===== src/rtl/adder_collector.sv =====
// Collects NUM operand words into one group for a multi-input adder; flush via ADDER_COLLECTOR_FLUSH_EN.
// Latency: out_valid rises the cycle after the NUM-th accept; one dead input cycle on HOLD exit.
// Backpressure: in_ready drops while a group is held; the group stays stable until out_ready.
module adder_collector #(
  parameter int BITS = 8,
  parameter int NUM  = 2
) (
  input  logic                clk,
  input  logic                rst,
  input  logic                in_valid,
  input  logic [BITS-1:0]     in_data,
  output logic                in_ready,
  input  logic                out_ready,
`ifdef ADDER_COLLECTOR_FLUSH_EN
  input  logic                flush,
`endif
  output logic                out_valid,
  output logic [NUM*BITS-1:0] data_out,
  output logic [NUM-1:0]      lane_mask
);

  localparam int CW = $clog2(NUM) + 1;

  typedef enum logic {
    COLLECT = 1'b0,
    HOLD    = 1'b1
  } state_t;

  state_t              state_q, state_d;
  logic [CW-1:0]       cnt_q, cnt_d;
  logic [NUM*BITS-1:0] data_q, data_d;
  logic [NUM-1:0]      mask_q, mask_d;
  logic                accept;
  logic                last;
  logic                flush_go;

  assign in_ready = (state_q == COLLECT) && !rst;
  assign accept   = in_valid && in_ready;
  assign last     = (cnt_q == CW'(NUM - 1));

`ifdef ADDER_COLLECTOR_FLUSH_EN
  // A flush only closes a group that holds, or is about to hold, at least one word.
  assign flush_go = flush && (state_q == COLLECT) && ((cnt_q != '0) || accept);
`else
  assign flush_go = 1'b0;
`endif

  always_comb begin
    state_d = state_q;
    cnt_d   = cnt_q;
    data_d  = data_q;
    mask_d  = mask_q;
    case (state_q)
      COLLECT: begin
        for (int k = 0; k < NUM; k++) begin
          if (accept && (cnt_q == CW'(k))) begin
            data_d[k*BITS +: BITS] = in_data;
            mask_d[k]              = 1'b1;
          end
        end
        if (accept) begin
          cnt_d = last ? '0 : cnt_q + CW'(1);
        end
        if ((accept && last) || flush_go) begin
          state_d = HOLD;
          cnt_d   = '0;
        end
      end
      HOLD: begin
        if (out_ready) begin
          state_d = COLLECT;
          data_d  = '0;
          mask_d  = '0;
        end
      end
      default: state_d = COLLECT;
    endcase
  end

  always_ff @(posedge clk) begin
    if (rst) begin
      state_q <= COLLECT;
      cnt_q   <= '0;
      data_q  <= '0;
      mask_q  <= '0;
    end else begin
      state_q <= state_d;
      cnt_q   <= cnt_d;
      data_q  <= data_d;
      mask_q  <= mask_d;
    end
  end

  assign out_valid = (state_q == HOLD);
  assign data_out  = data_q;
  assign lane_mask = mask_q;

endmodule


===== config.mk =====
export PLATFORM = asap7
export DESIGN_NAME = adder_collector
export DESIGN_NICKNAME = d
export VERILOG_FILES = /design/src/rtl/adder_collector.sv
export SDC_FILE = /design/constraint.sdc
export NUM_CORES = 1
export LEC_CHECK = 0
export BUFFER_PORTS_ARGS = -buffer_cell BUFx2_ASAP7_75t_R
export CAP_MARGIN = 20
export CORE_MARGIN = 2.5
export CORE_UTILIZATION = 28
export CORNER = TC
export CTS_CLUSTER_DIAMETER = 30
export DETAILED_ROUTE_END_ITERATION = 12
export SLEW_MARGIN = 15
export SYNTH_ARGS = -nofsm -noshare
export SYNTH_HDL_FRONTEND = slang
export SYNTH_SLANG_ARGS = --single-unit

===== constraint.sdc =====
# times in ps, capacitances in fF
create_clock -name clk -period 200 [get_ports clk]
set_input_delay 20 -clock clk [delete_from_list [all_inputs] [get_ports clk]]
set_output_delay 20 -clock clk [all_outputs]
set_load 5 [all_outputs]

==> impl_metrics.json, run 1 <==
{
  "synth_xor_area_share_pct": 1.05,
  "syn_area_per_cell_um2": 0.133,
  "hold_viol_final": 0,
  "overflow": 0,
  "synth_area_leaders": "DFFHQNx1, AO221x1, AND4x1",
  "critical_path_class": "flip-flop to output pin",
  "powerDensity_mw_per_mm2": 15600,
  "slowest_delay_ps": 60,
  "power_frac_clock_pct": 22.9,
  "pwr-share-comb_pct": 31.4,
  "skew_ps": 5.57,
  "rows": 26,
  "clk_pin_slew_worst_paths_ps": 36,
  "wl_per_cell_um": 1.95,
  "fmax_mhz": 4770,
  "ant_nets": 0,
  "synth_cell_types": 17,
  "io_pins": 32,
  "numCtsBuffers": 3,
  "synth_warnings": 1,
  "grt_pass1_vias": 1330,
  "grt_util_all_layers_pct": 3.33,
  "min_path_cells": 3,
  "start_kind": "flip-flop",
  "synth_comb_area_leader": "simple AND/OR/NAND/NOR gates",
  "hold_class": "input port to flip-flop",
  "initial_utilization_pct": 29.7,
  "synth_top_cell_by_area": "DFFHQNx1",
  "seq_area_frac_synth_pct": 40.0,
  "fin_util_pct": 41.6,
  "detailed_place_hpwl_um": 322,
  "syn_nets": 127,
  "crit_chain": "BUFx3, BUFx12f, AND2x4, BUFx6f",
  "place_congestion": 0.523,
  "relSlewSlack_pct": 81.7,
  "syn2layout_area_growth_pct": 40.1,
  "worst_pin_slew_ps": 58.6,
  "rsz0062_at_grt": "true",
  "synth_simple_gate_area_share_pct": 28.7,
  "rrSetupSlack_ps": -8,
  "clk_path_buf_depth": 2,
  "netlist_area_um2": 15.3,
  "internal_power_mw": 0.226,
  "root_buffer": "BUFx2",
  "fin_ws_ps": -9.77,
  "drv_slew": 0,
  "path_max_fanout": 4,
  "grt_pass1_wl_um": 643,
  "regArea_um2": 6.12,
  "nets": 181,
  "status": "complete, but fails checks",
  "cp-end-kind": "output pin",
  "h-tree-depth": 1,
  "multi_input_comb_area_um2": 7.64,
  "sw_frac_of_total_pct": 32.6,
  "synth_fa_ha_area_share_pct": 0,
  "arrival_ps": 190,
  "nFillCells": 275,
  "grt_max_degree": 18,
  "period_minus_slack_ps": 210,
  "cts_tree": "built",
  "reg2regPathDepth": 5,
  "synth_compound_area_share_pct": 18.7,
  "drt_iter0_markers": 27,
  "synthCells": 115,
  "instances_no_fill": 220,
  "synth_top_area_share_pct": 40.0,
  "wirelength_um": 428,
  "drive_gt1_share_pct": 43.5,
  "peakVddDrop_mv": 2.88,
  "port_buffers": 31,
  "violations": "negative setup slack",
  "p_leak_nw": 18.9,
  "critPathRequiredTime_ps": 180,
  "fin_crit_sh_pct": 105,
  "clock_latency_ps": 49,
  "pre_cts_slack_ps": -5.51,
  "dieArea_um2": 154,
  "die_y_um": 12.4,
  "finalSetupViolCount": 18,
  "switchingPower_mw": 0.109,
  "drv_cap": 0,
  "num_antenna_cells": 0,
  "p_seq_share_pct": 45.7,
  "cts_sinks": 21,
  "first_pass_iters": 4,
  "route.detailed.drc": 0,
  "dp.cells": 202,
  "ys_ff_latch": 21,
  "slowest_stage": "DFFHQNx1",
  "vias": 1310,
  "core-area_um2": 51.6,
  "whs_ps": 7.69,
  "fp.dieW_um": 12.4,
  "via_per_inst": 5.95
}
-- power groups by stage --
stage / Clock [mW] / Sequential [mW] / Combinational [mW]
after floorplan: 0 / 0.159 / 0.0683
after global placement: 0 / 0.159 / 0.0969
after detailed placement: 0 / 0.159 / 0.0979
after CTS: 0.0783 / 0.153 / 0.106
after global routing: 0.0826 / 0.154 / 0.110
final: 0.0769 / 0.153 / 0.105
-- cells by family (layout without fill, tap and decap cells) --
kind of cell	count (synthesis)	in the layout
AO/OA/AOI/OAI	21	21
XOR/XNOR	1	1
buffers and inverters	30	83
flip-flops	21	21
AND/OR/NAND/NOR	42	42
-- cell usage after synthesis --
cell / n
OR4x1: 2
OAI21x1: 2
OA21x2: 1
AND5x2: 2
NOR2x1: 18
AO21x1: 1
NAND2x1: 1
XNOR2x2: 1
OA211x2: 1
BUFx2: 5
INVx1: 22
AND2x2: 2
NOR2x2: 1
AO221x1: 16
AND4x1: 16
BUFx6f: 3
DFFHQNx1: 21
-- metal layers --
metal / share of wire [%] / vias to the layer above / GRT usage, % / wire, µm
M2: 31 / 670 / 6.02 / 133
M3: 51 / 97 / 7.25 / 219
M7: 0 / - / 0 / 0
M6: 0 / 0 / 0 / 0
M4: 9.8 / 27 / 1.39 / 42
M1: - / 516 / - / -
M5: 7.5 / 0 / 1.47 / 32
-- layout make-up --
type / count / share of cell area, %
Sequential cell: 21 / 28.5
Clock buffer: 4 / 1.97
Timing Repair Buffer: 57 / 22.4
Inverter: 22 / 4.48
Tap cell: 52 / 7.07
Multi-Input combinational cell: 64 / 35.6
-- worst paths after layout --
check	startpoint	to
worst max-delay path	out_valid	in_ready
worst min-delay path	out_ready	out_valid
worst max register to register	out_valid	data_out[12]
worst min register to register	lane_mask[0]	lane_mask[0]
-- worst max-delay path: cells and delay by family, from the launching register on --
family                 cells  cell delay [ps]
buffers and inverters      3               63
DFF                        1               60
and+or+nand+nor            1               18
-- registers in the layout (all words and copies together), names as in the netlist --
register,count
lane_mask,2
data_out,16
cnt_q,2
out_valid,1
-- layout by cell type, fill, tap and decap left out, drive strengths merged --
cell type / netlist / routed
OA211: 1 / 1
BUF: 8 / 61
AO221: 16 / 16
NOR2: 19 / 19
OR4: 2 / 2
OA21: 1 / 1
OAI21: 2 / 2
AND5: 2 / 2
INV: 22 / 22
AND2: 2 / 2
DFFHQN: 21 / 21
AO21: 1 / 1
NAND2: 1 / 1
AND4: 16 / 16
XNOR2: 1 / 1
-- timing repair --
| action | in CTS | in global routing |
|---|---|---|
| gates cloned | 0 | 0 |
| hold buffers | 8 | 0 |
| setup buffers | 6 | 0 |
| endpoints found under the hold margin | 16 | 0 |
| endpoints found under the setup margin | 19 | 20 |
| pin swaps | 13 | 3 |
| resized for setup | 14 | 0 |
-- metrics by stage --
stage,total power [mW],TNS (ps),cell area [µm²]
CTS,0.338,-62.1,21.5
detailed placement,0.257,-29.6,19.3
global placement,0.256,-17.4,19.3
floorplan,0.227,-45.1,15.3
finish,0.336,-83.5,21.5
global route,0.347,-163,21.5
No activity file was read; power rests on OpenSTA's default activity.
==> inputs of run 2 (changes only) <==
- SKIP_LAST_GASP: default -> 1
==> run 2 against run 1 <==
Effect of this change:
- the run still ends with negative setup slack unresolved
- worst hold slack better by 0.38 ps
- clock skew grew 0.16 ps
- count of clock-buffer cells in the layout did not move
- clock power decreased by 0.7%
- global-route usage hardly changed
- cell count stayed put
- core utilization is 0.11 points lower
- critical path depth rose by 1
==> impl_metrics.json, run 2 (synthesis results as in run 1) <==
{
  "status": "complete, but fails checks",
  "violations": "negative setup slack",
  "relSlewSlack_pct": 81.9,
  "worst_pin_slew_ps": 58.0,
  "die_y_um": 12.4,
  "peakVddDrop_mv": 2.87,
  "clk_pin_slew_worst_paths_ps": 35,
  "path_max_fanout": 9,
  "num_antenna_cells": 0,
  "cp-end-kind": "flip-flop",
  "fp.dieW_um": 12.4,
  "p_leak_nw": 18.9,
  "place_congestion": 0.523,
  "wl_per_cell_um": 1.94,
  "numCtsBuffers": 3,
  "powerDensity_mw_per_mm2": 15600,
  "period_minus_slack_ps": 213,
  "dieArea_um2": 154,
  "largest_reg_flops": 16,
  "rows": 26,
  "start_kind": "flip-flop",
  "dr_wl_m3_um": 215,
  "grt_max_degree": 18,
  "fmax_mhz": 4690,
  "overflow": 0,
  "critical_path_class": "flip-flop to flip-flop",
  "grt_util_all_layers_pct": 3.31,
  "clk_path_buf_depth": 2,
  "drive_gt1_share_pct": 42.9,
  "syn2layout_area_growth_pct": 39.7,
  "pre_cts_slack_ps": -5.51,
  "h-tree-depth": 1,
  "hold_class": "input port to flip-flop",
  "root_buffer": "BUFx2",
  "vias": 1314,
  "fin_ws_ps": -13.0,
  "skew_ps": 5.73,
  "drv_slew": 0,
  "wl_m4_um": 41,
  "final_cell_mix": "BUFx2, INVx1, DFFHQNx1",
  "cts_tree": "built",
  "via_per_inst": 5.97,
  "ant_nets": 0,
  "clock_latency_ps": 49,
  "port_buffers": 31,
  "wirelength_um": 426,
  "grt_pass1_wl_um": 640,
  "drv_cap": 0,
  "cts_sinks": 21,
  "wl_m2_um": 137,
  "core-area_um2": 51.6,
  "first_pass_iters": 4,
  "fin_crit_sh_pct": 107,
  "rsz0062_at_grt": "true",
  "dp.cells": 202,
  "route.detailed.drc": 0,
  "final_common_cell": "BUFx2",
  "drt_iter0_markers": 27,
  "tns_ps": -141,
  "detailed_place_hpwl_um": 322,
  "instances_no_fill": 220,
  "io_pins": 32,
  "arrival_ps": 264,
  "nets": 181,
  "grt_pass1_vias": 1313,
  "initial_utilization_pct": 29.7,
  "finalSetupViolCount": 19,
  "hold_viol_final": 0,
  "critPathRequiredTime_ps": 251
}
run 2: cell types whose count changed in the layout (fill, tap and decap cells not counted):
cell / change
NAND2x1: +1
NAND2x2: -1
run 2: final timing paths:
check / from / endpoint / slack (ps) / cells after the start
max: out_valid / data_out[12] / -13 / 5
min: out_ready / out_valid / 8 / 3
max reg2reg: out_valid / data_out[12] / -13 / 5
min reg2reg: lane_mask[0] / lane_mask[0] / 51 / 1
run 2: repair_timing:
action                                  CTS  global route
hold buffers                              8             0
setup buffers                             6             0
hold endpoints to repair                 16             0
endpoints found under the setup margin   19            20
pin swaps                                 3             0
gates resized for setup                  13             0
cloned                                    0             0
run 2: where the power goes:
group          total [mW]  switching (mW)  internal, mW  leakage, nW
combinational       0.105          0.0594        0.0453         13.7
clock              0.0764          0.0400        0.0364        0.512
sequential          0.153         0.00935         0.144         4.71
run 2: worst max-delay path: stages, from the launching register on:
cell      delay, ps
DFFHQNx1         61
BUFx3            21
NAND2x1          12
OR4x2            60
AND4x1           28
AO221x1          32
run 2: metal layers:
metal	global-route usage, %	up-vias	part of all wire, %
M2	6.02	679	32
M3	7.17	92	50
M5	1.47	0	7.3
M6	0	0	0
M1	-	516	-
M4	1.39	27	9.6
M7	0	-	0
run 2: stage by stage:
step	instance area, µm²	total power, mW	hold WS, ps	utilization [%]
detailed placement	19.3	0.257	52.5	37.5
CTS	21.4	0.338	6.60	41.5
finish	21.4	0.335	8.07	41.5
global placement	19.3	0.256	51.7	37.5
global route	21.4	0.346	4.57	41.5
floorplan	15.3	0.227	34.0	-
run 2: final cells by class:
type                       count  area (µm²)
fill                         273        30.2
multi-input combinational     64        7.58
sequential                    21        6.12
timing repair buffer          57        4.80
tap                           52        1.52
inverter                      22       0.962
clock buffer                   4       0.423
==> inputs of run 3 (changes only) <==
- ABC_CLOCK_PERIOD_IN_PS: default -> 200
- PLACE_DENSITY: default -> 0.53
==> run 3 against run 2 <==
Effect of this change:
- fmax increased by 1.4%
- total power decreased by 4.5%
- first-iteration DRC count increased to 3.3 times the previous value
- core utilization increased by 0.23 points
- worst hold slack got worse by 0.91 ps
- non-clock buffer count decreased by 1
- clock skew decreased by 2.1 ps
- largest power group unchanged
- the flow still finishes with violations (negative setup slack)
- clock power decreased by 22%
- routed wire length increased by 1.2%
- count of clock-buffer cells in the layout unchanged
- register-to-register slack improved by 3 ps
- sequential share of layout area decreased by 0.16 points
==> impl_metrics.json, run 3 (synthesis results as in run 1) <==
{
  "critical_path_class": "flip-flop to flip-flop",
  "rsz0062_at_grt": "true",
  "grt_max_degree": 19,
  "final_common_cell": "BUFx2",
  "crit_chain": "BUFx3, BUFx3, AND5x2, BUFx6f, AO221x1",
  "initial_utilization_pct": 29.7,
  "grt_pass1_wl_um": 634,
  "violations": "negative setup slack",
  "num_antenna_cells": 0,
  "dp.cells": 204,
  "cp-end-kind": "flip-flop",
  "die_y_um": 12.4,
  "route.detailed.drc": 0,
  "via_per_inst": 6.09,
  "first_pass_iters": 4,
  "io_pins": 32,
  "finalSetupViolCount": 18,
  "rows": 26,
  "wl_per_cell_um": 1.95,
  "drv_slew": 0,
  "start_kind": "flip-flop",
  "peakVddDrop_mv": 2.84,
  "nets": 182,
  "skew_ps": 3.66,
  "hold_class": "input port to flip-flop",
  "wl_m2_um": 173,
  "drive_gt1_share_pct": 43.2,
  "cts_tree": "built",
  "clock_latency_ps": 48,
  "numCtsBuffers": 3,
  "fin_crit_sh_pct": 105,
  "fp.dieW_um": 12.4,
  "cp_num_buf_inv": 3,
  "largest_reg_flops": 16,
  "multi_input_comb_area_um2": 7.84,
  "tns_ps": -145,
  "grt_util_all_layers_pct": 3.27,
  "dieArea_um2": 154,
  "wirelength_um": 431,
  "path_max_fanout": 6,
  "power.total_mw": 0.320,
  "period_minus_slack_ps": 210,
  "vias": 1345,
  "instances_no_fill": 221,
  "detailed_place_hpwl_um": 320,
  "nFillCells": 274,
  "overflow": 0,
  "slowest_stage": "DFFHQNx1",
  "syn2layout_area_growth_pct": 40.4,
  "final_cell_mix": "BUFx2, INVx1, DFFHQNx1",
  "clk_pin_slew_worst_paths_ps": 37,
  "fin_util_pct": 41.7,
  "dr_wl_m3_um": 190,
  "slowest_delay_ps": 61,
  "core-area_um2": 51.6,
  "wl_m4_um": 48,
  "drt_iter0_markers": 88,
  "powerDensity_mw_per_mm2": 14900,
  "regArea_um2": 6.12,
  "h-tree-depth": 1,
  "ant_nets": 0,
  "critPathRequiredTime_ps": 237,
  "arrival_ps": 247,
  "fmax_mhz": 4760,
  "rrSetupSlack_ps": -10,
  "place_congestion": 0.520,
  "whs_ps": 7.16,
  "root_buffer": "BUFx2",
  "cpLargestDelayFamily": "buffers and inverters",
  "worst_pin_slew_ps": 51.7,
  "relSlewSlack_pct": 83.9,
  "status": "complete, but fails checks",
  "cts_sinks": 21,
  "p_leak_nw": 18.9,
  "cpMostUsedCell": "BUFx3",
  "drv_cap": 0,
  "grt_pass1_vias": 1189,
  "port_buffers": 31,
  "fin_ws_ps": -10.0,
  "clk_path_buf_depth": 2,
  "hold_viol_final": 0
}
[run 3: path summary, 6_finish.rpt]
check	startpoint	to	depth (start not counted)
worst max-delay path	out_valid	data_out[13]	5
worst min-delay path	out_ready	out_valid	3
worst max register to register	out_valid	data_out[13]	5
worst min register to register	lane_mask[1]	lane_mask[1]	1
[run 3: area by class of cell]
class	count	area share, %
Tap cell	52	7.05
Sequential cell	21	28.5
Clock buffer	4	1.36
Timing Repair Buffer	56	22.2
Inverter	22	4.54
Multi-Input combinational cell	66	36.4
[run 3: worst register-to-register path, stage delays in order, from the launching register on]
cell	delay [ps]
DFFHQNx1	61
BUFx3	24
BUFx3	22
AND5x2	40
BUFx6f	23
AO221x1	28
[run 3: report_power, final]
part           total (mW)  switching (mW)  internal [mW]
Sequential          0.154         0.00941          0.144
Clock              0.0598          0.0394         0.0205
Combinational       0.106          0.0603         0.0459
[run 3: routing by layer]
metal	vias to the layer above	share of wire, %	global-route usage, %
M2	716	40	7.04
M5	0	4.2	0.749
M6	0	0	0
M3	88	44	6.14
M4	17	11	2.04
M1	524	-	-
M7	-	0	0
[run 3: what timing repair did]
| action | CTS | global route |
|---|---|---|
| hold buffers | 8 | 0 |
| endpoints found under the setup margin | 19 | 21 |
| resized for setup | 16 | 1 |
| gates cloned | 0 | 2 |
| pin swaps | 2 | 2 |
| setup buffers | 3 | 0 |
| endpoints found under the hold margin | 16 | 0 |
[run 3: through the flow]
stage | area (µm²) | setup WS, ps
5_1_grt | 21.5 | -15.6
3_3_place_gp | 19.6 | -4.49
6_report | 21.5 | -10.0
4_1_cts | 21.3 | -9.63
3_5_place_dp | 19.6 | -8.88
2_1_floorplan | 15.3 | -2.82
